Note: the PDK is modified. The flow below ran on ASAP7 with modified .lib files, in which the cells' delays, pin capacitances and power were randomly rescaled. The results are therefore not those of the original ASAP7. The other PDK files (.lef, .gds, wire RC) are unchanged.

==> src/rtl/load_buffer_pkg.sv <==
// Shared load-buffer constants: widths, load opcode encodings, FSM states
// and the opcode-to-access-size helper.
package load_buffer_pkg;

  localparam int ROB_WIDTH     = 4;
  localparam int ADDRESS_WIDTH = 32;
  localparam int DATA_WIDTH    = 32;
  localparam int INST_W        = 6;

  // Load instruction-type encodings
  localparam logic [INST_W-1:0] OPC_LB  = 6'd11;
  localparam logic [INST_W-1:0] OPC_LH  = 6'd12;
  localparam logic [INST_W-1:0] OPC_LW  = 6'd13;
  localparam logic [INST_W-1:0] OPC_LBU = 6'd14;
  localparam logic [INST_W-1:0] OPC_LHU = 6'd15;

  // ROB tag 0 means "nothing on the CDB"
  localparam logic [ROB_WIDTH-1:0] ROB_NONE = 4'd0;

  typedef enum logic [1:0] {
    ST_IDLE  = 2'd0,
    ST_WAIT  = 2'd1,
    ST_DRAIN = 2'd2
  } lb_state_e;

  // Number of bytes the memory controller must read for a load opcode
  function automatic logic [2:0] mem_size_of(input logic [INST_W-1:0] opc);
    logic [2:0] size;
    case (opc)
      OPC_LB, OPC_LBU: size = 3'd1;
      OPC_LH, OPC_LHU: size = 3'd2;
      OPC_LW:          size = 3'd4;
      default:         size = 3'd4;
    endcase
    return size;
  endfunction

endpackage

==> src/rtl/load_buffer_fifo.sv <==
// In-order circular buffer of resolved loads: push at tail, pop at head,
// synchronous clear for pipeline flushes, everything frozen when en_in is low.
module load_buffer_fifo
  import load_buffer_pkg::*;
#(
  parameter int DEPTH = 4,
  parameter int W     = 42,
  localparam int PTR_W = $clog2(DEPTH),
  localparam int CNT_W = PTR_W + 1
) (
  input  logic             clk_in,
  input  logic             rst_n_in,
  input  logic             en_in,
  input  logic             clr_in,
  input  logic             push_in,
  input  logic [W-1:0]     push_data_in,
  input  logic             pop_in,
  output logic [W-1:0]     head_data_out,
  output logic [CNT_W-1:0] count_out
);

  logic [W-1:0]     mem_r [DEPTH];
  logic [PTR_W-1:0] head_r;
  logic [PTR_W-1:0] tail_r;
  logic [CNT_W-1:0] count_r;
  logic             pop_s;

  // A pop on an empty buffer is ignored so the count can never underflow
  always_comb begin
    pop_s = 1'b0;
    if (pop_in && (count_r != {CNT_W{1'b0}})) begin
      pop_s = 1'b1;
    end else begin
      pop_s = 1'b0;
    end
  end

  // Pointer, count and storage update; push and pop in one cycle leave count unchanged
  always_ff @(posedge clk_in or negedge rst_n_in) begin
    if (!rst_n_in) begin
      head_r  <= {PTR_W{1'b0}};
      tail_r  <= {PTR_W{1'b0}};
      count_r <= {CNT_W{1'b0}};
      for (int i = 0; i < DEPTH; i++) begin
        mem_r[i] <= {W{1'b0}};
      end
    end else if (en_in) begin
      if (clr_in) begin
        head_r  <= {PTR_W{1'b0}};
        tail_r  <= {PTR_W{1'b0}};
        count_r <= {CNT_W{1'b0}};
      end else begin
        if (push_in) begin
          mem_r[tail_r] <= push_data_in;
          tail_r        <= tail_r + {{(PTR_W-1){1'b0}}, 1'b1};
        end
        if (pop_s) begin
          head_r <= head_r + {{(PTR_W-1){1'b0}}, 1'b1};
        end
        case ({push_in, pop_s})
          2'b10:   count_r <= count_r + {{(CNT_W-1){1'b0}}, 1'b1};
          2'b01:   count_r <= count_r - {{(CNT_W-1){1'b0}}, 1'b1};
          default: count_r <= count_r;
        endcase
      end
    end
  end

  assign head_data_out = mem_r[head_r];
  assign count_out     = count_r;

endmodule

==> src/rtl/load_buffer.sv <==
// Load buffer: queues address-resolved loads, issues them one at a time to
// memory, extends the returned data and broadcasts it on the load CDB lane.
module load_buffer
  import load_buffer_pkg::*;
#(
  parameter int LB_DEPTH = 4,
  parameter int ROB_W    = ROB_WIDTH,
  parameter int DATA_W   = DATA_WIDTH,
  parameter int ADDR_W   = ADDRESS_WIDTH,
  parameter int OPC_W    = INST_W
) (
  input  logic              clk_in,
  input  logic              rst_n_in,
  input  logic              rdy_in,
  output logic              lbuffer_rs_rdy_out,
  input  logic              addrunit_lbuffer_en_in,
  input  logic [ADDR_W-1:0] addrunit_lbuffer_addr_in,
  input  logic [ROB_W-1:0]  addrunit_lbuffer_dest_in,
  input  logic [OPC_W-1:0]  addrunit_lbuffer_opcode_in,
  output logic              lbuffer_mem_en_out,
  output logic [ADDR_W-1:0] lbuffer_mem_addr_out,
  output logic [2:0]        lbuffer_mem_size_out,
  input  logic              mem_lbuffer_done_in,
  input  logic [DATA_W-1:0] mem_lbuffer_data_in,
  input  logic              rob_lbuffer_rst_in,
  output logic [ROB_W-1:0]  cdb_lbuffer_b_out,
  output logic [DATA_W-1:0] cdb_lbuffer_result_out
);

  localparam int ENTRY_W = ADDR_W + ROB_W + OPC_W;
  localparam int CNT_W   = $clog2(LB_DEPTH) + 1;
  localparam logic [CNT_W-1:0] DEPTH_C  = CNT_W'(LB_DEPTH);
  localparam logic [CNT_W-1:0] MARGIN_C = CNT_W'(2);

  lb_state_e           state_r;
  logic                mem_en_r;
  logic [ADDR_W-1:0]   mem_addr_r;
  logic [2:0]          mem_size_r;
  logic [ROB_W-1:0]    cdb_b_r;
  logic [DATA_W-1:0]   cdb_result_r;

  logic                push_s;
  logic                pop_s;
  logic [ENTRY_W-1:0]  head_s;
  logic [CNT_W-1:0]    count_s;
  logic [CNT_W-1:0]    free_s;
  logic [ADDR_W-1:0]   head_addr_s;
  logic [ROB_W-1:0]    head_dest_s;
  logic [OPC_W-1:0]    head_opc_s;

  // Sign/zero extension of right-aligned memory data according to the load type
  function automatic logic [DATA_W-1:0] ext_load(input logic [DATA_W-1:0] d,
                                                 input logic [OPC_W-1:0]  opc);
    logic [DATA_W-1:0] r;
    case (opc)
      OPC_LB:  r = {{(DATA_W-8){d[7]}}, d[7:0]};
      OPC_LBU: r = {{(DATA_W-8){1'b0}}, d[7:0]};
      OPC_LH:  r = {{(DATA_W-16){d[15]}}, d[15:0]};
      OPC_LHU: r = {{(DATA_W-16){1'b0}}, d[15:0]};
      OPC_LW:  r = d;
      default: r = d;
    endcase
    return r;
  endfunction

  assign head_addr_s = head_s[ENTRY_W-1 -: ADDR_W];
  assign head_dest_s = head_s[OPC_W +: ROB_W];
  assign head_opc_s  = head_s[OPC_W-1:0];

  // Flush drops any push in the same cycle; the head leaves only on a real completion
  always_comb begin
    push_s = 1'b0;
    pop_s  = 1'b0;
    if (rob_lbuffer_rst_in) begin
      push_s = 1'b0;
      pop_s  = 1'b0;
    end else begin
      push_s = addrunit_lbuffer_en_in;
      pop_s  = (state_r == ST_WAIT) && mem_lbuffer_done_in;
    end
  end

  load_buffer_fifo #(
    .DEPTH (LB_DEPTH),
    .W     (ENTRY_W)
  ) u_fifo (
    .clk_in        (clk_in),
    .rst_n_in      (rst_n_in),
    .en_in         (rdy_in),
    .clr_in        (rob_lbuffer_rst_in),
    .push_in       (push_s),
    .push_data_in  ({addrunit_lbuffer_addr_in, addrunit_lbuffer_dest_in, addrunit_lbuffer_opcode_in}),
    .pop_in        (pop_s),
    .head_data_out (head_s),
    .count_out     (count_s)
  );

  // Two free entries are required because one load may already be in flight from the RS
  assign free_s             = DEPTH_C - count_s;
  assign lbuffer_rs_rdy_out = (free_s >= MARGIN_C);

  // Issue/complete FSM with registered memory request and CDB outputs
  always_ff @(posedge clk_in or negedge rst_n_in) begin
    if (!rst_n_in) begin
      state_r      <= ST_IDLE;
      mem_en_r     <= 1'b0;
      mem_addr_r   <= {ADDR_W{1'b0}};
      mem_size_r   <= 3'd0;
      cdb_b_r      <= ROB_NONE;
      cdb_result_r <= {DATA_W{1'b0}};
    end else if (rdy_in) begin
      cdb_b_r <= ROB_NONE;
      case (state_r)
        ST_IDLE: begin
          if (!rob_lbuffer_rst_in && (count_s != {CNT_W{1'b0}})) begin
            mem_en_r   <= 1'b1;
            mem_addr_r <= head_addr_s;
            mem_size_r <= mem_size_of(head_opc_s);
            state_r    <= ST_WAIT;
          end else begin
            mem_en_r <= 1'b0;
            state_r  <= ST_IDLE;
          end
        end
        ST_WAIT: begin
          if (mem_lbuffer_done_in) begin
            if (!rob_lbuffer_rst_in) begin
              cdb_b_r      <= head_dest_s;
              cdb_result_r <= ext_load(mem_lbuffer_data_in, head_opc_s);
            end
            mem_en_r <= 1'b0;
            state_r  <= ST_IDLE;
          end else if (rob_lbuffer_rst_in) begin
            // The outstanding read must still finish before anything new issues
            state_r <= ST_DRAIN;
          end else begin
            state_r <= ST_WAIT;
          end
        end
        ST_DRAIN: begin
          if (mem_lbuffer_done_in) begin
            mem_en_r <= 1'b0;
            state_r  <= ST_IDLE;
          end else begin
            state_r <= ST_DRAIN;
          end
        end
        default: begin
          mem_en_r <= 1'b0;
          state_r  <= ST_IDLE;
        end
      endcase
    end
  end

  assign lbuffer_mem_en_out     = mem_en_r;
  assign lbuffer_mem_addr_out   = mem_addr_r;
  assign lbuffer_mem_size_out   = mem_size_r;
  assign cdb_lbuffer_b_out      = cdb_b_r;
  assign cdb_lbuffer_result_out = cdb_result_r;

endmodule

==> config.mk <==
export PLATFORM = asap7
export DESIGN_NAME = load_buffer
export DESIGN_NICKNAME = d
export VERILOG_FILES = /design/src/rtl/load_buffer_pkg.sv /design/src/rtl/load_buffer_fifo.sv /design/src/rtl/load_buffer.sv
export SDC_FILE = /design/constraint.sdc
export NUM_CORES = 1
export LEC_CHECK = 0
export ABC_CLOCK_PERIOD_IN_PS = 650
export BUFFER_PORTS_ARGS = -buffer_cell BUFx3_ASAP7_75t_R
export CELL_PAD_IN_SITES_DETAIL_PLACEMENT = 0
export CELL_PAD_IN_SITES_GLOBAL_PLACEMENT = 2
export CORE_MARGIN = 0.75
export CORE_UTILIZATION = 30
export CORNER = TC
export DETAILED_ROUTE_END_ITERATION = 7
export PLACE_DENSITY = 0.7
export RECOVER_POWER = 100
export SLEW_MARGIN = 5
export SYNTH_ARGS = -nofsm -noshare
export SYNTH_HDL_FRONTEND = slang
export SYNTH_SLANG_ARGS = --single-unit
export TC_NLDM_LIB_FILES = /design/modified/asap7sc7p5t_AO_RVT_TT_nldm_211120.lib /design/modified/asap7sc7p5t_INVBUF_RVT_TT_nldm_220122.lib /design/modified/asap7sc7p5t_OA_RVT_TT_nldm_211120.lib /design/modified/asap7sc7p5t_SIMPLE_RVT_TT_nldm_211120.lib /design/modified/asap7sc7p5t_SEQ_RVT_TT_nldm_220123.lib
==> constraint.sdc <==
# times in ps, capacitances in fF
create_clock -name clk_in -period 650 [get_ports clk_in]
set_input_delay 0 -clock clk_in [delete_from_list [all_inputs] [get_ports clk_in]]
set_output_delay 0 -clock clk_in [all_outputs]
set_load 1 [all_outputs]
==> asap7_excerpts/config.mk <==
# Excerpt of asap7/config.mk
# A value set with ?= is a default, which the design's own settings replace.
export DONT_USE_CELLS          = *x1p*_ASAP7* *xp*_ASAP7*
export DONT_USE_CELLS          += SDF* ICG*
export IO_PLACER_H             ?= M4
export IO_PLACER_V             ?= M5
export PLACE_DENSITY ?= 0.60
export MIN_ROUTING_LAYER       ?= M2
export MIN_CLK_ROUTING_LAYER   ?= M4
export MAX_ROUTING_LAYER       ?= M7
==> asap7_excerpts/tech.lef <==
# Excerpt of asap7/lef/asap7_tech_1x_201209.lef
LAYER M1
  TYPE ROUTING ;
  DIRECTION VERTICAL ;
  PITCH 0.036 ;
  WIDTH 0.018 ;
END M1
LAYER M2
  TYPE ROUTING ;
  DIRECTION HORIZONTAL ;
  WIDTH 0.018 ;
  PITCH 0.045 0.036 ;
END M2
LAYER M3
  TYPE ROUTING ;
  DIRECTION VERTICAL ;
  PITCH 0.036 ;
  WIDTH 0.018 ;
END M3
LAYER M4
  TYPE ROUTING ;
  DIRECTION HORIZONTAL ;
  PITCH 0.048 ;
  WIDTH 0.024 ;
END M4
LAYER M5
  TYPE ROUTING ;
  DIRECTION VERTICAL ;
  PITCH 0.048 ;
  WIDTH 0.024 ;
END M5
LAYER M6
  TYPE ROUTING ;
  DIRECTION HORIZONTAL ;
  PITCH 0.064 ;
  WIDTH 0.032 ;
END M6
LAYER M7
  TYPE ROUTING ;
  DIRECTION VERTICAL ;
  PITCH 0.064 ;
  WIDTH 0.032 ;
  TYPE ROUTING ;
  DIRECTION VERTICAL ;
END M7
# Excerpt of asap7/lef/asap7sc7p5t_28_R_1x_220121a.lef
SITE asap7sc7p5t
  CLASS CORE ;
  SIZE 0.054 BY 0.270 ;
END asap7sc7p5t
==> asap7_excerpts/setRC.tcl <==
# Excerpt of asap7/setRC.tcl
# Resistance in kohm and capacitance in fF, per um of wire. Final timing uses extracted values instead.
set_layer_rc -layer M2 -resistance 4.62311E-02 -capacitance 1.84542E-01
set_layer_rc -layer M3 -resistance 3.63251E-02 -capacitance 1.53955E-01
set_layer_rc -layer M4 -resistance 2.03083E-02 -capacitance 1.89434E-01
set_layer_rc -layer M5 -resistance 1.93005E-02 -capacitance 1.71593E-01
set_layer_rc -layer M6 -resistance 1.18619E-02 -capacitance 1.76146E-01
set_layer_rc -layer M7 -resistance 1.25311E-02 -capacitance 1.47030E-01
set_wire_rc -signal -resistance 3.23151E-02 -capacitance 1.73323E-01
set_wire_rc -clock -resistance 5.13971E-02 -capacitance 1.44549E-01
==> asap7_excerpts/modified/cells.lib <==
/* modified .lib (not the original values) */
/* Excerpt of the modified library that the flow read. It holds, for a selection of cell families,
   the type with the most total area after synthesis (run 1). It also covers part of the worst setup
   path after synthesis (run 1). Some of that path's arcs have their delay table, with only the
   index points near the path's slews and loads. Where several tables fit an arc's edges, the
   slowest sets its delay; tables that set no delay on this path are left out. The other tables are
   samples, cut to their first index points. Units and nominal conditions, the same in each file,
   are given once. Other cells, attributes and tables are omitted. */
/* /design/modified/asap7sc7p5t_AO_RVT_TT_nldm_211120.lib (modified) */
library (asap7sc7p5t_AO_RVT_TT_nldm_211120) {
  delay_model : table_lookup;
  capacitive_load_unit (1,ff);
  leakage_power_unit : "1pW";
  time_unit : "1ps";
  voltage_unit : "1V";
  input_threshold_pct_fall : 50;
  input_threshold_pct_rise : 50;
  nom_voltage : 0.7;
  output_threshold_pct_fall : 50;
  output_threshold_pct_rise : 50;
  slew_lower_threshold_pct_fall : 10;
  slew_lower_threshold_pct_rise : 10;
  slew_upper_threshold_pct_fall : 90;
  slew_upper_threshold_pct_rise : 90;
  lu_table_template (delay_template_7x7_x1) {
    variable_1 : input_net_transition;
    variable_2 : total_output_net_capacitance;
  }
  power_lut_template (power_template_7x7_x1) {
    variable_1 : input_transition_time;
    variable_2 : total_output_net_capacitance;
  }
  cell (AO211x2_ASAP7_75t_R) {
    area : 0.23328;
    pin (Y) {
      direction : output;
      function : "(A1 * A2) + (B) + (C)";
      max_capacitance : 92.16;
      timing () {
        related_pin : "A1";
        timing_sense : positive_unate;
        timing_type : combinational;
        cell_rise (delay_template_7x7_x1) {
          index_1 ("10, 20, 40");
          index_2 ("1.44, 2.88, 5.76");
          values ( \
            "26.2313, 29.8442, 35.9668", \
            "29.0374, 32.6294, 38.727", \
            "34.985, 38.5463, 44.6506" \
          );
        }
      }
    }
    pin (A1) {
      direction : input;
      capacitance : 1.00416;
    }
    pin (A2) {
      direction : input;
      capacitance : 0.946153;
    }
    pin (B) {
      direction : input;
      capacitance : 0.910349;
    }
    pin (C) {
      direction : input;
      capacitance : 0.954455;
    }
  }
  cell (AO21x1_ASAP7_75t_R) {
    area : 0.08748;
    leakage_power () {
      value : 105.56;
    }
    pin (Y) {
      direction : output;
      function : "(A1 * A2) + (B)";
      max_capacitance : 46.08;
      internal_power () {
        related_pin : "B";
        when : "(!A1 * !A2)";
        rise_power (power_template_7x7_x1) {
          index_1 ("5, 10");
          index_2 ("0.72, 1.44, 2.88");
          values ( \
            "0.102083, 0.106177, 0.109529", \
            "0.0978811, 0.101744, 0.10522" \
          );
        }
      }
    }
    pin (A1) {
      direction : input;
      capacitance : 0.617188;
    }
    pin (A2) {
      direction : input;
      capacitance : 0.632722;
    }
    pin (B) {
      direction : input;
      capacitance : 0.633518;
    }
  }
}
/* /design/modified/asap7sc7p5t_INVBUF_RVT_TT_nldm_220122.lib (modified) */
library (asap7sc7p5t_INVBUF_RVT_TT_nldm_211120) {
  lu_table_template (delay_template_7x7_x1) {
    variable_1 : input_net_transition;
    variable_2 : total_output_net_capacitance;
  }
  cell (BUFx2_ASAP7_75t_R) {
    area : 0.0729;
    leakage_power () {
      value : 91.4054;
    }
    pin (Y) {
      direction : output;
      function : "A";
      max_capacitance : 92.16;
    }
    pin (A) {
      direction : input;
      capacitance : 0.411395;
    }
  }
  cell (BUFx6f_ASAP7_75t_R) {
    area : 0.1458;
    pin (Y) {
      direction : output;
      function : "A";
      max_capacitance : 184.32;
      timing () {
        related_pin : "A";
        timing_sense : positive_unate;
        timing_type : combinational;
        cell_fall (delay_template_7x7_x1) {
          index_1 ("5, 10, 20");
          index_2 ("2.88, 5.76, 11.52");
          values ( \
            "13.9531, 15.9318, 19.2404", \
            "15.5635, 17.5439, 20.8592", \
            "18.7092, 20.6614, 23.9771" \
          );
        }
      }
    }
    pin (A) {
      direction : input;
      capacitance : 0.92621;
    }
  }
  cell (INVx1_ASAP7_75t_R) {
    area : 0.04374;
    leakage_power () {
      value : 24.5562;
    }
    pin (Y) {
      direction : output;
      function : "!A";
      max_capacitance : 46.08;
    }
    pin (A) {
      direction : input;
      capacitance : 0.613729;
    }
  }
  cell (INVx6_ASAP7_75t_R) {
    area : 0.11664;
    pin (Y) {
      direction : output;
      function : "!A";
      max_capacitance : 368.64;
      timing () {
        related_pin : "A";
        timing_sense : negative_unate;
        timing_type : combinational;
        cell_rise (delay_template_7x7_x1) {
          index_1 ("5, 10, 20");
          index_2 ("5.76, 11.52, 23.04");
          values ( \
            "6.59715, 9.97858, 16.6395", \
            "8.20031, 11.5534, 18.2001", \
            "10.9137, 14.7715, 21.4547" \
          );
        }
      }
    }
    pin (A) {
      direction : input;
      capacitance : 3.44762;
    }
  }
}
/* /design/modified/asap7sc7p5t_OA_RVT_TT_nldm_211120.lib (modified) */
library (asap7sc7p5t_OA_RVT_TT_nldm_211120) {
  lu_table_template (delay_template_7x7_x1) {
    variable_1 : input_net_transition;
    variable_2 : total_output_net_capacitance;
  }
  cell (OA211x2_ASAP7_75t_R) {
    area : 0.11664;
    leakage_power () {
      value : 79.223;
    }
    pin (Y) {
      direction : output;
      function : "(A1 * B * C) + (A2 * B * C)";
      max_capacitance : 92.16;
      timing () {
        related_pin : "C";
        timing_sense : positive_unate;
        timing_type : combinational;
        when : "(A1 * A2 * B)";
        cell_fall (delay_template_7x7_x1) {
          index_1 ("20, 40, 80");
          index_2 ("1.44, 2.88");
          values ( \
            "36.6305, 40.1749", \
            "43.3034, 46.8426", \
            "55.7594, 59.3563" \
          );
        }
      }
    }
    pin (A1) {
      direction : input;
      capacitance : 0.47833;
    }
    pin (A2) {
      direction : input;
      capacitance : 0.50657;
    }
    pin (B) {
      direction : input;
      capacitance : 0.385936;
    }
    pin (C) {
      direction : input;
      capacitance : 0.396365;
    }
  }
}
/* /design/modified/asap7sc7p5t_SIMPLE_RVT_TT_nldm_211120.lib (modified) */
library (asap7sc7p5t_SIMPLE_RVT_TT_nldm_211120) {
  lu_table_template (delay_template_7x7_x1) {
    variable_1 : input_net_transition;
    variable_2 : total_output_net_capacitance;
  }
  power_lut_template (power_template_7x7_x1) {
    variable_1 : input_transition_time;
    variable_2 : total_output_net_capacitance;
  }
  cell (AND3x1_ASAP7_75t_R) {
    area : 0.08748;
    leakage_power () {
      value : 55.418;
    }
    pin (Y) {
      direction : output;
      function : "(A * B * C)";
      max_capacitance : 46.08;
      timing () {
        related_pin : "A";
        timing_sense : positive_unate;
        timing_type : combinational;
        cell_rise (delay_template_7x7_x1) {
          index_1 ("5, 10");
          index_2 ("0.72, 1.44");
          values ( \
            "15.1132, 17.7231", \
            "16.0073, 18.6498" \
          );
        }
      }
    }
    pin (A) {
      direction : input;
      capacitance : 0.595653;
    }
    pin (B) {
      direction : input;
      capacitance : 0.558545;
    }
    pin (C) {
      direction : input;
      capacitance : 0.557813;
    }
  }
  cell (NAND2x1_ASAP7_75t_R) {
    area : 0.08748;
    leakage_power () {
      value : 42.8807;
    }
    pin (Y) {
      direction : output;
      function : "(!A) + (!B)";
      max_capacitance : 46.08;
      timing () {
        related_pin : "A";
        timing_sense : negative_unate;
        timing_type : combinational;
        cell_rise (delay_template_7x7_x1) {
          index_1 ("5, 10");
          index_2 ("0.72, 1.44, 2.88");
          values ( \
            "10.1696, 13.0745, 18.7403", \
            "11.8506, 14.8509, 20.4979" \
          );
        }
      }
    }
    pin (A) {
      direction : input;
      capacitance : 1.02979;
    }
    pin (B) {
      direction : input;
      capacitance : 1.02994;
    }
  }
  cell (NOR2x1_ASAP7_75t_R) {
    area : 0.08748;
    leakage_power () {
      value : 62.3677;
    }
    pin (Y) {
      direction : output;
      function : "(!A * !B)";
      max_capacitance : 46.08;
      timing () {
        related_pin : "A";
        timing_sense : negative_unate;
        timing_type : combinational;
        cell_rise (delay_template_7x7_x1) {
          index_1 ("5, 10, 20");
          index_2 ("0.72, 1.44, 2.88");
          values ( \
            "7.02708, 9.15136, 13.3362", \
            "8.16553, 10.3066, 14.5132", \
            "9.97305, 12.3555, 16.5847" \
          );
        }
      }
      internal_power () {
        related_pin : "B";
        rise_power (power_template_7x7_x1) {
          index_1 ("5, 10");
          index_2 ("0.72, 1.44");
          values ( \
            "0.335279, 0.34185", \
            "0.324649, 0.33476" \
          );
        }
      }
    }
    pin (A) {
      direction : input;
      capacitance : 0.941278;
    }
    pin (B) {
      direction : input;
      capacitance : 0.956149;
    }
  }
  cell (OR3x1_ASAP7_75t_R) {
    area : 0.08748;
    leakage_power () {
      value : 40.5025;
    }
    pin (Y) {
      direction : output;
      function : "(A) + (B) + (C)";
      max_capacitance : 46.08;
      timing () {
        related_pin : "B";
        timing_sense : positive_unate;
        timing_type : combinational;
        cell_fall (delay_template_7x7_x1) {
          index_1 ("5, 10, 20");
          index_2 ("0.72, 1.44");
          values ( \
            "22.2185, 25.1337", \
            "23.1422, 26.0465", \
            "25.0825, 27.9881" \
          );
        }
      }
    }
    pin (A) {
      direction : input;
      capacitance : 0.573764;
    }
    pin (B) {
      direction : input;
      capacitance : 0.53647;
    }
    pin (C) {
      direction : input;
      capacitance : 0.536748;
    }
  }
  cell (TIEHIx1_ASAP7_75t_R) {
    area : 0.04374;
    leakage_power () {
      value : 0.359502;
    }
    pin (H) {
      direction : output;
      function : "1";
    }
  }
  cell (XNOR2x2_ASAP7_75t_R) {
    area : 0.16038;
    leakage_power () {
      value : 104.076;
    }
    pin (Y) {
      direction : output;
      function : "(A * B) + (!A * !B)";
      max_capacitance : 92.16;
      timing () {
        related_pin : "A";
        timing_sense : positive_unate;
        timing_type : combinational;
        when : "B";
        cell_rise (delay_template_7x7_x1) {
          index_1 ("5, 10, 20");
          index_2 ("1.44, 2.88");
          values ( \
            "26.5895, 31.0768", \
            "27.9914, 32.4782", \
            "30.7212, 35.1931" \
          );
        }
      }
    }
    pin (A) {
      direction : input;
      capacitance : 1.07965;
    }
    pin (B) {
      direction : input;
      capacitance : 1.04379;
    }
  }
}
/* /design/modified/asap7sc7p5t_SEQ_RVT_TT_nldm_220123.lib (modified) */
library (asap7sc7p5t_SEQ_RVT_TT_nldm_220123) {
  lu_table_template (delay_template_7x7) {
    variable_1 : input_net_transition;
    variable_2 : total_output_net_capacitance;
  }
  power_lut_template (passive_power_template_7x1) {
    variable_1 : input_transition_time;
  }
  cell (DFFASRHQNx1_ASAP7_75t_R) {
    area : 0.37908;
    leakage_power () {
      value : 147.163;
    }
    pin (QN) {
      direction : output;
      function : "IQN";
      max_capacitance : 46.08;
      timing () {
        related_pin : "CLK";
        timing_sense : non_unate;
        timing_type : rising_edge;
        cell_fall (delay_template_7x7) {
          index_1 ("5, 10");
          index_2 ("0.72, 1.44, 2.88");
          values ( \
            "37.6677, 41.8558, 48.3956", \
            "38.9, 43.0977, 49.6407" \
          );
        }
      }
    }
    pin (CLK) {
      direction : input;
      capacitance : 0.45827;
      internal_power () {
        when : "(!D * !RESETN * !SETN * !QN)";
        rise_power (passive_power_template_7x1) {
          index_1 ("5, 10");
          values ( \
            "0.365809, 0.361828" \
          );
        }
      }
    }
    pin (D) {
      direction : input;
      capacitance : 0.556062;
    }
    pin (RESETN) {
      direction : input;
      capacitance : 0.732392;
    }
    pin (SETN) {
      direction : input;
      capacitance : 1.06866;
    }
    ff (IQN,IQNN) {
      clear : "!SETN";
      clocked_on : "CLK";
      next_state : "!D";
      preset : "!RESETN";
    }
  }
}
# results with the modified .lib
# [Word-level counts from Yosys, hierarchy flattened]
# Index checks and enable logic that the tools add are counted.
[totals] ff_bits=249 latch_bits=0 ramBits=0 elab_cells=82 out_inout_bits=73 rom_bits=0 n_memories=0
[classes] n_div=0 addsub=5 n_eq_ne=9 order_cmp=4 bitwise_logic=3 reduce_logical=20 shift=0 multipliers=0 mux=28
[op_table] operator="$bwmux W168" n=1
[op_table] operator="$pmux W32 S4" n=1
[op_table] operator="$mux W42" n=3
[op_table] operator="$bmux W42 S2" n=1
[op_table] operator="$demux W42 S2" n=1
[op_table] operator="$eq A6 B4 Y1 const B" n=4
[op_table] operator="$mux W2" n=7
[op_table] operator="$mux W4" n=3
[op_table] operator="$pmux W3 S2" n=2
[op_table] operator="$reduce_and A2 Y1" n=4
[op_table] operator="$ge A3 B3 Y1 const B" n=2
[op_table] operator="$mux W1" n=6
[op_table] operator="$not A2 Y3" n=2
[op_table] operator="$pmux W2 S3" n=1
[op_table] operator="$reduce_and A3 Y1" n=2
[op_table] operator="$reduce_bool A3 Y1" n=2
[op_table] operator="$reduce_or A2 Y1" n=3
[op_table] operator="$add A2 B1 Y2 const B" n=2
[op_table] operator="$eq A2 B1 Y1 const B" n=2
[op_table] operator="$eq A2 B2 Y1 const B" n=2
[op_table] operator="$logic_and A1 B1 Y1" n=4
[op_table] operator="$reduce_and A4 Y1" n=1
[op_table] operator="$reduce_bool A2 Y1" n=2
[op_table] operator="$add A3 B1 Y3 const B" n=1
[op_table] operator="other kinds (10)" n=10

# [Longest topological paths before layout]
# Gate-level depths: netlist (run 1).
[depth] word_depth=8 depth_mapped=11 ltp_nobuf=6

# [Hierarchy]
# A second synthesis (run 1) with hierarchy kept.
[unflattened] cells_unflattened=1246 area_unflattened_um2=182.775
[by_module_without_submodules] mod="load_buffer_fifo" instances=1 seq_area_each_um2=66.339 area_each_um2=131.395 cells_each=884
[by_module_without_submodules] mod="load_buffer" instances=1 seq_area_each_um2=28.052 area_each_um2=51.380 cells_each=362

# [Least setup slack after synthesis (run 1)]
# Ideal clock, no wire load.
[synth_timing] path_type="flip-flop to flip-flop" from="reg u_fifo.head_r[1]" to="reg cdb_result_r[24] (netlist: cdb_lbuffer_result_out[24])" n_path_buf=4 arrival_ps=251.1 setup_time_ps=20.5 period_less_slack_ps=271.5 stages_incl_launch_ff=11 path_slack_ps=378.5 cell_sequence="DFFASRHQNx1 -> BUFx12f -> INVx6 -> BUFx12f -> AO211x2 -> AOI211x1 -> OA211x2 -> BUFx6f -> BUFx3 -> OR3x1 -> AOI22x1"
[synth_between] elab_chain_len=6 word_cells_on_any_way=9
[synth_rtl] item="start, declared" line="load_buffer_fifo.sv:23" rtl="logic [PTR_W-1:0] head_r;"
[synth_rtl] item="start signal, assigned" line="load_buffer_fifo.sv:41" rtl="head_r <= {PTR_W{1'b0}};"
[synth_rtl] item="start signal, assigned" line="load_buffer_fifo.sv:49" rtl="head_r <= {PTR_W{1'b0}};"
[synth_rtl] item="start signal, assigned" line="load_buffer_fifo.sv:58" rtl="head_r <= head_r + {{(PTR_W-1){1'b0}}, 1'b1};"
[synth_rtl] item="$not A2 Y3 (implied by the code) (*)" line="load_buffer_fifo.sv:69" rtl="assign head_data_out = mem_r[head_r];"
[synth_rtl] item="$bmux W42 S2 (*)" line="load_buffer_fifo.sv:69"
[synth_rtl] item="$mux W42 (implied by the code) (*) (2 in a row)" line="load_buffer_fifo.sv:69"
[synth_rtl] item="$eq A6 B4 Y1" line="load_buffer.sv:55" rtl="case (opc)"
[synth_rtl] item="$pmux W32 S4 (*)" line="load_buffer.sv:55"
[synth_rtl] item="end signal, assigned" line="load_buffer.sv:110" rtl="cdb_result_r <= {DATA_W{1'b0}};"
[synth_rtl] item="end signal, assigned" line="load_buffer.sv:129" rtl="cdb_result_r <= ext_load(mem_lbuffer_data_in, head_opc_s);"
[synth_rtl] item="end, declared" line="load_buffer.sv:40" rtl="logic [DATA_W-1:0] cdb_result_r;"
# Mark *: on every way between the ends. The rest lies on a longest branch, timed or not. The select of a mux whose other input is x is not followed.
# A chain may end at the register's enable or synchronous reset.

# [Final worst setup path (run 1)]
[layout_timing] from="reg u_fifo.head_r[1]" to="reg cdb_result_r[25] (netlist: cdb_lbuffer_result_out[25])"
# Same word-level chain as after synthesis.

# [The excerpt's cells in the synthesized netlist (run 1)]
[synth_cell_usage] cell_type="DFFASRHQNx1" n=249 area_um2=94.391
[synth_cell_usage] cell_type="AO21x1" n=196 area_um2=17.146
[synth_cell_usage] cell_type="NOR2x1" n=170 area_um2=14.872
[synth_cell_usage] cell_type="OA211x2" n=73 area_um2=8.515
[synth_cell_usage] cell_type="INVx1" n=178 area_um2=7.786
[synth_cell_usage] cell_type="NAND2x1" n=76 area_um2=6.648
[synth_cell_usage] cell_type="BUFx2" n=74 area_um2=5.395
[synth_cell_usage] cell_type="OR3x1" n=52 area_um2=4.549
[synth_cell_usage] cell_type="AO211x2" n=7 area_um2=1.633
[synth_cell_usage] cell_type="AND3x1" n=18 area_um2=1.575
[synth_cell_usage] cell_type="BUFx6f" n=3 area_um2=0.437
[synth_cell_usage] cell_type="XNOR2x2" n=2 area_um2=0.321
[synth_cell_usage] cell_type="INVx6" n=1 area_um2=0.117
[synth_cell_usage] cell_type="TIEHIx1" n=1 area_um2=0.044
[synth_cell_usage] cell_type="types not in the excerpt (20)" n=141 area_um2=16.432
[synth_cell_usage] cell_type="all cells" n=1241 area_um2=179.859

# [Worst setup path after synthesis (run 1), arc by arc]
# Ideal clock, no wire load.
[synth_path_start] path_type="flip-flop to flip-flop" launch_clk_at_ps=0.0
[synth_path_arcs] cell_type="DFFASRHQNx1" arc="CLK -> QN" edges="rise -> fall" input_transition_ps=0.0 load_cap_fF=1.80 arc_delay_ps=42.3 t_out_ps=42.3
[synth_path_arcs] cell_type="BUFx12f" arc="A -> Y" edges="fall -> fall" input_transition_ps=21.9 load_cap_fF=9.09 arc_delay_ps=20.7 t_out_ps=63.0
[synth_path_arcs] cell_type="INVx6" arc="A -> Y" edges="fall -> rise" input_transition_ps=9.6 load_cap_fF=3.78 arc_delay_ps=6.9 t_out_ps=69.9
[synth_path_arcs] cell_type="BUFx12f" arc="A -> Y" edges="rise -> rise" input_transition_ps=7.2 load_cap_fF=10.00 arc_delay_ps=15.7 t_out_ps=85.6
[synth_path_arcs] cell_type="AO211x2" arc="A1 -> Y" edges="rise -> rise" input_transition_ps=11.2 load_cap_fF=1.92 arc_delay_ps=27.8 t_out_ps=113.4
[synth_path_arcs] cell_type="AOI211x1" arc="A2 -> Y" edges="rise -> fall" input_transition_ps=14.1 load_cap_fF=1.76 arc_delay_ps=21.9 t_out_ps=135.3
[synth_path_arcs] cell_type="OA211x2" arc="C -> Y" edges="fall -> fall" input_transition_ps=31.0 load_cap_fF=0.93 arc_delay_ps=39.0 t_out_ps=174.3
[synth_path_arcs] cell_type="BUFx6f" arc="A -> Y" edges="fall -> fall" input_transition_ps=12.0 load_cap_fF=4.78 arc_delay_ps=17.5 t_out_ps=191.8
[synth_path_arcs] cell_type="BUFx3" arc="A -> Y" edges="fall -> fall" input_transition_ps=8.9 load_cap_fF=5.46 arc_delay_ps=20.7 t_out_ps=212.6
[synth_path_arcs] cell_type="OR3x1" arc="B -> Y" edges="fall -> fall" input_transition_ps=14.8 load_cap_fF=1.24 arc_delay_ps=26.2 t_out_ps=238.8
[synth_path_arcs] cell_type="AOI22x1" arc="B2 -> Y" edges="fall -> rise" input_transition_ps=12.6 load_cap_fF=0.56 arc_delay_ps=12.3 t_out_ps=251.1
[synth_capture] arrival_ps=251.1 t_required_ps=629.5 path_slack_ps=378.5

# results with the modified .lib
==> results.ini, run 1 <==
[outcome]
outcome = finished, violations left
failed_checks = capacitance limit, slew limit

[flow_run]
maxCapViolations = 1

[logic_synthesis]
ys_seq_area_share_pct = 52.5
synth.cell_area_um2 = 180
synthCells = 1241
synth_flop_cell = DFFASRHQNx1
ys_warn_count = 1
ys_types = 34
synth_seq_cells = 249
synth_area_per_cell_um2 = 0.145
synth-async-reset-ratio_pct = 100

[global_route]
grtUsagem2_pct = 18.8
m4_usage_pct = 1.34
grt_first_pass_wirelength_um = 6670
first_global_vias = 12806
grt_usage_pct = 7.51
busiest_layer = M2
grt-ovfl-total = 0
grt_start_max_net_pins = 112
m3_usage_pct = 15.3

[die]
core_region_area_um2 = 594
fp-row-count = 90
start_util_pct = 30.3
ioPinCount = 153
die_x_um = 26.0
die_area_um2 = 675
die_h_um = 26.0

[routing]
routedWlPerCell_um = 1.96
drc = 0
wirelength_um = 4170
viasPerCell = 6.33
drt_first_pass_iters = 4
ant_nets = 0
drt_iter0_markers = 264
route.vias.total = 13483

[critical_path]
start_kind = flip-flop
cp.arrival_ps = 448
r2r_start = u_fifo.head_r[1]$_DFFE_PN0P_
worst_setup_path_end_kind = flip-flop
ff2ff_setup_slack_ps = 257
path_class = flip-flop to flip-flop
worstPathMaxFanout = 58
crit_required_ps = 705
startpoint = u_fifo.head_r[1]$_DFFE_PN0P_

[timing]
fin_worst_skew_ps = 6.14
max_clock_freq_ghz = 2.54
setup_ws_ps = 257
whs_ps = 4.41
setup_viol = 0
fin_crit_sh_pct = 60.5
rsz0062_at_grt = no
slew_violations = 354
hold_viol_final = 0
worst_slew_pin_slew_ps = 450
final.min_clock_period_ps = 393
slew_headroom_pct = -40.8
tns_ps = 0

[placed_design]
gp_congestion = 0.523
dp_hpwl_um = 2410
dp_slack_ps = 278
portBuffers = 152
dp.cells = 1738

[finish]
fin_cells = 2131
antennaDiodeCount = 0
drive_above_1_share_pct = 36.2
syn2layout_area_growth_pct = 30.7
final_nets = 2019

[power_and_ir_drop]
intPower_mw = 1.60
power_leakage_nw = 99.5
p_clk_share_pct = 19.5
powerDensity_mw_per_mm2 = 8990
totalPowerFinal_mw = 2.11
p_seq_share_pct = 48.1
vdd_drop_max_uv = 3210
p_sw_mw = 0.519
swShare_pct = 24.5
p_comb_share_pct = 32.3

[worst_hold_path]
worstHoldStart = mem_lbuffer_done_in
hold_class = primary input to flip-flop

[cts]
cts_tree = built
clk_path_buf_depth = 3
htree_num_levels = 1
cts_sinks = 249
cts_root_buf = BUFx8
clk_pin_slew_ps = 12
clk_latency_ps = 72
cts_inserted_buffers = 19

-- cell usage in the layout, fill, tap and decap left out, types with 2 or more instances in the layout --
cell type,instances
OAI22x1,2
BUFx8,3
AND2x2,15
BUFx3,82
OR3x1,52
OAI21x1,14
INVx2,3
OR4x1,2
BUFx2,443
BUFx16f,16
BUFx24,2
BUFx6f,6
AND4x1,6
NAND2x1,76
AO21x1,196
OA21x2,43
OA211x2,73
DFFASRHQNx1,249
OR2x2,6
NOR2x1,170
XNOR2x2,2
OR5x1,2
AO211x2,7
AO32x1,5
AND5x1,2
AOI22x1,17
AOI211x1,4
AND3x1,18
TIEHIx1,249
INVx1,178
-- cells by family (layout without fill, tap and decap cells) --
family	Yosys count	in the layout	share of synthesized area (%)
flip-flops	249	249	52.5
other	1	249	0.0243
buffers and inverters	274	736	8.98
AND/OR/NAND/NOR	350	350	17.2
AO/OA/AOI/OAI	364	364	21.1
XOR/XNOR	3	3	0.268
-- power groups by stage --
stage	clock (mW)	combinational [mW]	sequential [mW]
finish	0.413	0.683	1.02
global route	0.436	0.724	1.03
CTS	0.421	0.711	1.02
detailed placement	0	0.644	1.03
global placement	0	0.641	1.03
floorplan	0	0.503	1.01
-- flip-flops by register name (all words and copies together), names as in the netlist --
signal / flops
lbuffer_mem_addr_out: 32
lbuffer_mem_en_out: 1
u_fifo.head_r: 2
u_fifo.count_out: 3
u_fifo.mem_r: 168
state_r: 2
u_fifo.tail_r: 2
cdb_lbuffer_result_out: 32
cdb_lbuffer_b_out: 4
lbuffer_mem_size_out: 3
-- worst paths after layout --
kind	cells past startpoint	end
max	8	cdb_lbuffer_result_out[25]$_DFFE_PN0P_
min	6	state_r[1]$_DFFE_PN0P_
max reg2reg	8	cdb_lbuffer_result_out[25]$_DFFE_PN0P_
min reg2reg	1	lbuffer_mem_size_out[2]$_DFFE_PN0P_
max in group asynchronous	6	u_fifo.mem_r[152]$_DFFE_PN0P_
min in group asynchronous	6	state_r[1]$_DFFE_PN0P_
-- final cells by class --
class                           instances  area, um^2
Tap cell                              180        5.25
Clock inverter                          4       0.525
Multi-Input combinational cell        717        69.3
Clock buffer                           29        7.52
Tie cell                              249        10.9
Timing Repair Buffer                  523        39.4
Sequential cell                       249        94.4
Inverter                              180        7.96
Fill cell                            3072         359
-- cells in the mapped netlist (7+ instances only) --
library cell	count	area, um^2
NAND2x1	76	6.65
AO211x2	7	1.63
BUFx2	74	5.39
OA21x2	43	4.39
OAI21x1	14	1.63
AOI22x1	17	2.48
OR3x1	52	4.55
INVx1	178	7.79
AND2x2	15	1.31
AO21x1	196	17.1
DFFASRHQNx1	249	94.4
AND3x1	18	1.57
BUFx3	12	1.05
OA211x2	73	8.51
NOR2x1	170	14.9
-- routing by layer --
layer / wire length (um) / vias to the layer above / share of wire (%)
M7: 0 / - / 0
M6: 0 / 0 / 0
M3: 2000 / 580 / 48
M1: - / 5185 / -
M4: 275 / 89 / 6.6
M5: 86 / 0 / 2.1
M2: 1810 / 7629 / 43
-- worst max-delay path: stages (launching register included) --
cell,delay (ps)
DFFASRHQNx1,71
BUFx2,85
AND2x2,29
AO211x2,24
AOI211x1,23
OA211x2,69
OR3x1,32
BUFx2,18
AOI22x1,12
-- repair_timing --
item                                   in CTS  in global routing
endpoints found under the hold margin     279                 15
setup buffers                               0                  0
resized for setup                           0                  0
hold buffers                              355                  5
-- stage by stage --
| step | cell area [um^2] | utilization [%] |
|---|---|---|
| final | 235 | 39.6 |
| after global placement | 202 | 34.0 |
| after floorplan | 191 | - |
| after detailed placement | 202 | 34.0 |
| after global routing | 235 | 39.6 |
| after CTS | 236 | 39.8 |
Note: power is estimated with default switching activity, not from simulation.
==> run 2: changes to the inputs <==
--- a/config.mk
+++ b/config.mk
@@ -5,7 +5,8 @@
 export SDC_FILE = /design/constraint.sdc
 export NUM_CORES = 1
 export LEC_CHECK = 0
-export ABC_CLOCK_PERIOD_IN_PS = 650
+export ABC_AREA = 1
+export ABC_CLOCK_PERIOD_IN_PS = 350
 export BUFFER_PORTS_ARGS = -buffer_cell BUFx3_ASAP7_75t_R
 export CELL_PAD_IN_SITES_DETAIL_PLACEMENT = 0
 export CELL_PAD_IN_SITES_GLOBAL_PLACEMENT = 2
@@ -13,7 +14,7 @@
 export CORE_UTILIZATION = 30
 export CORNER = TC
 export DETAILED_ROUTE_END_ITERATION = 7
-export PLACE_DENSITY = 0.7
+export PLACE_DENSITY = 0.72
 export RECOVER_POWER = 100
 export SLEW_MARGIN = 5
 export SYNTH_ARGS = -nofsm -noshare
==> constraint.sdc (replaced) <==
# times in ps, capacitances in fF
create_clock -name clk_in -period 350 [get_ports clk_in]
set_input_delay 0 -clock clk_in [delete_from_list [all_inputs] [get_ports clk_in]]
set_output_delay 0 -clock clk_in [all_outputs]
set_load 1 [all_outputs]
# results with the modified .lib
==> run 2 against run 1 <==
Effect of this change: the run now ends clean; critical path depth rose by 5; clock power grew 94%; hold slack worse by 3.0 ps; via count shrank 1.4%; global-route usage up 0.083 points; sequential power is 87% higher; power up 96%; clock skew is 0.93 ps higher; critical endpoint is now cdb_lbuffer_result_out[29]$_DFFE_PN0P_; largest power group unchanged.
==> results.ini, run 2 <==
[routing]
drt_first_pass_iters = 4  ; unchanged
routed.top_layer = M5
route.vias.total = 13290  ; -1.4%
ant_nets = 0  ; unchanged
viasPerCell = 6.34  ; +0.17%
wl_m3_um = 2080  ; +3.9%
routedWlPerCell_um = 2.04  ; +4.2%
wl_m4_um = 301  ; +9.5%
wirelength_um = 4280  ; +2.5%
drc = 0  ; unchanged
drt_iter0_markers = 265  ; +0.38%
drt-m2-wl_um = 1820  ; +0.39%

[placed_design]
gp_congestion = 0.533  ; +2.1%
portBuffers = 152  ; unchanged
dp_hpwl_um = 2510  ; +4.1%
placed_cell_area_um2 = 203  ; +0.43%
dp_slack_ps = 65.9  ; -212 ps

[cts]
cts_inserted_buffers = 19  ; unchanged
clk_path_buf_depth = 3  ; unchanged
postCtsSetupRepairBufs = 0  ; unchanged
cts-resized-gates = 0  ; unchanged
htree_num_levels = 1  ; unchanged
cts_tree = built
clk_latency_ps = 74  ; +2 ps
clk_pin_slew_ps = 12  ; about the same
cts_root_buf = BUFx8
cts_sinks = 249  ; unchanged

[die]
die_x_um = 25.9  ; -0.43%
start_util_pct = 30.1  ; -0.14 points
die_h_um = 25.9  ; -0.43%
ioPinCount = 153  ; unchanged
core_region_area_um2 = 592  ; -0.44%
die_area_um2 = 669  ; -0.85%
fp-row-count = 90  ; unchanged

[timing]
fin_worst_skew_ps = 7.07  ; +0.932 ps
slew_violations = 0  ; -100%
final.min_clock_period_ps = 335  ; -57.8 ps
setup_viol = 0  ; unchanged
rsz0062_at_grt = no
slew_headroom_pct = 8.72  ; +49 points
setup_ws_ps = 14.6  ; -242 ps
whs_ps = 1.42  ; -2.99 ps
worst_slew_pin_slew_ps = 292  ; -158 ps
max_clock_freq_ghz = 2.98  ; +17%
tns_ps = 0  ; unchanged
fin_crit_sh_pct = 95.8  ; +35 points
hold_viol_final = 0  ; unchanged

[power_and_ir_drop]
p_comb_share_pct = 34.3  ; +2.0 points
powerDensity_mw_per_mm2 = 17500  ; +94%
p_sw_mw = 1.09  ; +110%
vdd_drop_max_uv = 4320  ; +35%
power_leakage_nw = 105  ; +5.1%
intPower_mw = 3.05  ; +91%
p_seq_share_pct = 46.3  ; -1.8 points
swShare_pct = 26.3  ; +1.7 points
p_clk_share_pct = 19.4  ; about the same

[logic_synthesis]
synth_seq_cells = 249  ; unchanged
synth_area_leaders = DFFASRHQNx1 53%, NOR2x1 12%, AO21x1 10%
synth.cell_area_um2 = 178  ; -0.90%
synth_flop_cell = DFFASRHQNx1
ys_seq_area_share_pct = 53.0  ; +0.48 points
synthCells = 1162  ; -6.4%
synth-async-reset-ratio_pct = 100  ; unchanged
synth.most_common_cell = DFFASRHQNx1
ys_types = 35  ; +2.9%
synthTopCellsByCount = 249 x DFFASRHQNx1, 240 x NOR2x1, 208 x AO21x1
ys_warn_count = 1  ; unchanged
synth_top_cell_by_area = DFFASRHQNx1
synth_area_per_cell_um2 = 0.153  ; +5.8%
synth_top_area_share_pct = 53.0  ; +0.48 points

[finish]
top_register = u_fifo.mem_r
final_nets = 1984  ; -1.7%
antennaDiodeCount = 0  ; unchanged
drive_above_1_share_pct = 37.4  ; +1.2 points
largest_register_ffs = 168  ; unchanged
final_cell_mix = 473 x BUFx2, 249 x DFFASRHQNx1, 249 x TIEHIx1
final_area_um2 = 237  ; +0.83%
syn2layout_area_growth_pct = 33.0
final_common_cell = BUFx2
postLayoutCoreUtil_pct = 40.1  ; +0.51 points

[critical_path]
slowest_stage = DFFASRHQNx1
worstRegToRegCells = 13  ; +5
crit_chain = BUFx6f, NOR2x1, OAI21x1, AND2x2, NOR2x1, AND3x1, NOR2x2, AND3x1, BUFx2, NOR2x2, BUFx2, NOR2x2, BUFx2
critical_path.max_stage_delay_ps = 54  ; -32 ps
cp.arrival_ps = 394  ; -55 ps
path_class = flip-flop to flip-flop
r2r-end = cdb_lbuffer_result_out[29]$_DFFE_PN0P_
r2r_start = u_fifo.head_r[0]$_DFFE_PN0P_
worstPathMaxFanout = 58  ; unchanged
start_kind = flip-flop
ff2ff_setup_slack_ps = 15  ; -242 ps
worst_setup_path_end_kind = flip-flop
crit_required_ps = 408  ; -297 ps

[global_route]
grt_first_pass_wirelength_um = 6640  ; -0.45%
grt_usage_pct = 7.60  ; +0.083 points
first_global_vias = 12412  ; -3.1%
grt-ovfl-total = 0  ; unchanged
grt_start_max_net_pins = 76  ; -32%

[worst_hold_path]
hold_depth = 8  ; +2
holdPathEnd = u_fifo.count_out[0]$_DFFE_PN0P_
worstHoldStart = rob_lbuffer_rst_in
hold_class = primary input to flip-flop

[flow_run]
maxCapViolations = 0  ; -1

[outcome]
outcome = finished clean

## run 2: changes by cell type after synthesis, sizes merged, moves of 17 or more
cell | previous run | this run
AND3 | 18 | 43
AO221 | 1 | 32
AOI21 | 0 | 17
INV | 180 | 114
NAND2 | 76 | 7
NOR2 | 170 | 272
OA211 | 73 | 0
OAI22 | 2 | 28
OR3 | 52 | 2
## run 2: final cells by class
type / count / area (um^2)
Tie cell: 249 / 10.9
Fill cell: 3053 / 355
Sequential cell: 249 / 94.4
Tap cell: 180 / 5.25
Clock buffer: 25 / 7.64
Multi-Input combinational cell: 716 / 71.1
Clock inverter: 9 / 0.860
Timing Repair Buffer: 555 / 41.8
Inverter: 114 / 5.22
## run 2: stage by stage
| stage | cells | total power, mW |
|---|---|---|
| after floorplan | 1410 | 2.93 |
| after global placement | 1686 | 3.23 |
| after detailed placement | 1686 | 3.24 |
| after CTS | 2065 | 4.20 |
| after global routing | 2097 | 4.27 |
| final | 2097 | 4.14 |
## run 2: cells by family (layout without fill, tap and decap cells)
logic type / after synthesis / after routing / share of synthesized area [%]
and+or+nand+nor: 358 / 358 / 19.3
AOI/OAI and AO/OA: 356 / 356 / 20.5
xor gates and xnor gates: 2 / 2 / 0.180
other: 1 / 249 / 0.0245
buffers and inverters: 196 / 703 / 7.10
DFF: 249 / 249 / 53.0
## run 2: how the worst max path moves through the flow
stage               slack [ps]                                endpoint  cells after the start                         start
floorplan                  119  cdb_lbuffer_result_out[22]$_DFFE_PN0P_                     12  u_fifo.head_r[0]$_DFFE_PN0P_
global placement            69  cdb_lbuffer_result_out[23]$_DFFE_PN0P_                     10  u_fifo.head_r[0]$_DFFE_PN0P_
detailed placement          66  cdb_lbuffer_result_out[25]$_DFFE_PN0P_                     10  u_fifo.head_r[0]$_DFFE_PN0P_
CTS                         22  cdb_lbuffer_result_out[29]$_DFFE_PN0P_                     13  u_fifo.head_r[0]$_DFFE_PN0P_
global route                 4  cdb_lbuffer_result_out[30]$_DFFE_PN0P_                     13  u_fifo.head_r[0]$_DFFE_PN0P_
finish                      15  cdb_lbuffer_result_out[29]$_DFFE_PN0P_                     13  u_fifo.head_r[0]$_DFFE_PN0P_
## run 2: power groups by stage
stage          logic, mW  clock network [mW]  registers, mW
5_1_grt             1.49               0.843           1.93
4_1_cts             1.46               0.818           1.92
2_1_floorplan       1.03                   0           1.90
3_5_place_dp        1.30                   0           1.93
6_report            1.42               0.803           1.91
3_3_place_gp        1.30                   0           1.94
## run 2: metal layers
metal	up-vias	track usage, %
M1	5041	-
M2	7566	18.6
M3	604	15.7
M4	79	1.53
M5	0	1.12
M6	0	0
M7	-	0
## run 2: worst max-delay path, delay by kind of cell (launching register included)
family          cells  cell delay [ps]
simple gates        8              132
buf+inv             4               98
compound gates      1               17
flops               1               54
## run 2: timing repair
action | 4_1_cts | 5_1_grt
hold endpoints to repair | 383 | 22
hold buffers | 345 | 32
setup endpoints to repair | 0 | 0
==> run 3: changes to the inputs <==
--- a/config.mk
+++ b/config.mk
@@ -13,6 +13,7 @@
 export CORE_MARGIN = 0.75
 export CORE_UTILIZATION = 30
 export CORNER = TC
+export CTS_BUF_LIST = BUFx8_ASAP7_75t_R
 export DETAILED_ROUTE_END_ITERATION = 7
 export PLACE_DENSITY = 0.72
 export RECOVER_POWER = 100
# results with the modified .lib
==> run 3 against run 2 <==
Effect of this change: clock-buffer cell count up 22; die area unchanged; fmax up 2.7%; clock power down 2%; global-route usage up 0.15 points; critical path depth unchanged; critical endpoint is now cdb_lbuffer_result_out[26]$_DFFE_PN0P_; highest routed layer unchanged.
==> results.ini, run 3 (synthesized netlist as in run 2, its figures left out) <==
[placed_design]
dp_hpwl_um = 2510  ; unchanged
placed_cell_area_um2 = 203  ; unchanged
gp_congestion = 0.533  ; unchanged
portBuffers = 152  ; unchanged

[power_and_ir_drop]
vdd_drop_max_uv = 3230  ; -25%
power_leakage_nw = 103  ; -1.1%
p_sw_mw = 1.08  ; -0.75%
powerDensity_mw_per_mm2 = 17300  ; -0.68%
p_seq_share_pct = 46.7  ; +0.4 points
totalPowerFinal_mw = 4.10  ; -0.82%
swShare_pct = 26.3  ; about the same
p_comb_share_pct = 34.2  ; about the same
p_clk_share_pct = 19.1  ; -0.3 points
intPower_mw = 3.02  ; -0.85%

[routing]
route.vias.total = 13279  ; -0.083%
drt_iter0_markers = 280  ; +5.7%
drc = 0  ; unchanged
wirelength_um = 4300  ; +0.44%
drt_first_pass_iters = 4  ; unchanged
routedWlPerCell_um = 2.03  ; -0.36%
drt-m2-wl_um = 1810  ; -0.22%
viasPerCell = 6.28  ; -0.89%
wl_m4_um = 321  ; +6.6%
wl_m3_um = 2060  ; -1.1%
ant_nets = 0  ; unchanged

[global_route]
grt-ovfl-total = 0  ; unchanged
grt_start_max_net_pins = 76  ; unchanged
grt_usage_pct = 7.75  ; +0.15 points
grt_first_pass_wirelength_um = 6710  ; +1.1%
first_global_vias = 12683  ; +2.2%

[cts]
cts_inserted_buffers = 40  ; +21
clk_latency_ps = 70  ; -4 ps
cts_sinks = 249  ; unchanged
cts_root_buf = BUFx8
htree_num_levels = 2  ; +1
postCtsSetupRepairBufs = 0  ; unchanged
clk_path_buf_depth = 3  ; unchanged
clk_pin_slew_ps = 12  ; about the same
cts_tree = built

[critical_path]
crit_required_ps = 406  ; -3 ps
slowest_stage = DFFASRHQNx1
crit_buf_inv = 4  ; unchanged
critical_path.max_stage_delay_ps = 54  ; about the same
worst_setup_path_end_kind = flip-flop
cp.arrival_ps = 382  ; -11 ps
crit_chain = BUFx6f, NOR2x1, OAI21x1, AND2x2, NOR2x2, AND3x1, NOR2x2, AND3x1, BUFx2, NOR2x2, BUFx2, NOR2x2, BUFx2
worstPathMaxFanout = 58  ; unchanged
path_class = flip-flop to flip-flop
start_kind = flip-flop
cp_top_family = simple AND/OR/NAND/NOR gates
crit_top_cell = NOR2x2

[timing]
rsz0062_at_grt = no
tns_ps = 0  ; unchanged
fin_worst_skew_ps = 4.48  ; -2.59 ps
fin_crit_sh_pct = 93.3  ; -2.5 points
worst_slew_pin_slew_ps = 292  ; -0.220 ps
slew_violations = 0  ; unchanged
final.min_clock_period_ps = 327  ; -8.91 ps
max_clock_freq_ghz = 3.06  ; +2.7%
slew_headroom_pct = 8.79  ; +0.069 points
setup_viol = 0  ; unchanged
hold_viol_final = 0  ; unchanged
whs_ps = 3.75  ; +2.33 ps

[finish]
antennaDiodeCount = 0  ; unchanged
final_cell_mix = 459 x BUFx2, 249 x DFFASRHQNx1, 249 x TIEHIx1
largest_register_ffs = 168  ; unchanged
syn2layout_area_growth_pct = 32.8
final_nets = 1991  ; +0.35%
top_register = u_fifo.mem_r
final_area_um2 = 237  ; -0.14%
final_common_cell = BUFx2
drive_above_1_share_pct = 37.3  ; -0.12 points

[die]
ioPinCount = 153  ; unchanged
core_region_area_um2 = 592  ; unchanged
die_x_um = 25.9  ; unchanged
start_util_pct = 30.1  ; unchanged
die_h_um = 25.9  ; unchanged
fp-row-count = 90  ; unchanged
die_area_um2 = 669  ; unchanged

[outcome]
outcome = finished clean

[flow_run]
maxCapViolations = 0  ; unchanged

[worst_hold_path]
hold_class = primary input to flip-flop

-- run 3: cell types whose count changed in the layout (fill, tap and decap cells not counted), moves of 3 or more --
cell and delta:
BUFx16f -16, INVx2 -3, BUFx24 -4, INVx1 +14
BUFx2 -14, BUFx8 +44
-- run 3: per-layer routing --
metal  up-vias  part of all wire (%)  track usage (%)
M1        5065                     -                -
M2        7511                    42             18.6
M3         600                    48             15.6
M4         103                   7.5             1.85
M5           0                   2.4             1.77
M6           0                     0                0
M7           -                     0                0
-- run 3: path summary, 6_finish.rpt --
check                                                          to                                 start  depth (start not counted)  slack [ps]
setup / recovery           cdb_lbuffer_result_out[26]$_DFFE_PN0P_          u_fifo.head_r[0]$_DFFE_PN0P_                         13          23
hold / removal                    u_fifo.count_out[0]$_DFFE_PN0P_                    rob_lbuffer_rst_in                          8           4
setup reg to reg           cdb_lbuffer_result_out[26]$_DFFE_PN0P_          u_fifo.head_r[0]$_DFFE_PN0P_                         13          23
hold reg to reg              lbuffer_mem_addr_out[26]$_DFFE_PN0P_  lbuffer_mem_addr_out[26]$_DFFE_PN0P_                          1          42
max in group asynchronous           u_fifo.mem_r[150]$_DFFE_PN0P_                              rst_n_in                          5         223
min in group asynchronous        cdb_lbuffer_b_out[0]$_DFFE_PN0P_                              rst_n_in                          5          28
-- run 3: cell type report --
| cell class | instances | area (um^2) |
|---|---|---|
| Multi-Input combinational cell | 716 | 71.2 |
| Fill cell | 3095 | 355 |
| Timing Repair Buffer | 541 | 40.8 |
| Inverter | 114 | 5.22 |
| Clock buffer | 47 | 8.22 |
| Tie cell | 249 | 10.9 |
| Sequential cell | 249 | 94.4 |
| Tap cell | 180 | 5.25 |
| Clock inverter | 18 | 0.904 |
-- run 3: metrics by stage --
stage / worst slack, ps / cells / util [%]
finish: 23.5 / 2114 / 40.0
CTS: 20.8 / 2103 / 40.2
detailed placement: 65.9 / 1686 / 34.3
global route: 6.66 / 2114 / 40.0
floorplan: 119 / 1410 / -
global placement: 68.9 / 1686 / 34.3
-- run 3: worst min-delay path, stage by stage --
cell and delay [ps]:
BUFx2 11, BUFx3 14, NOR2x1 8, NOR2x1 7
NOR2x1 5, INVx1 10, AOI21x1 9, AO21x1 16
-- run 3: power groups by stage --
stage / Combinational, mW / Clock [mW] / Sequential (mW)
floorplan: 1.03 / 0 / 1.90
global placement: 1.30 / 0 / 1.94
detailed placement: 1.30 / 0 / 1.93
CTS: 1.45 / 0.800 / 1.92
global route: 1.47 / 0.835 / 1.94
finish: 1.40 / 0.786 / 1.92
-- run 3: what timing repair did --
item | 4_1_cts | 5_1_grt
setup endpoints to repair | 0 | 0
gates resized for setup | 0 | 0
endpoints found under the hold margin | 291 | 13
hold buffers | 352 | 11
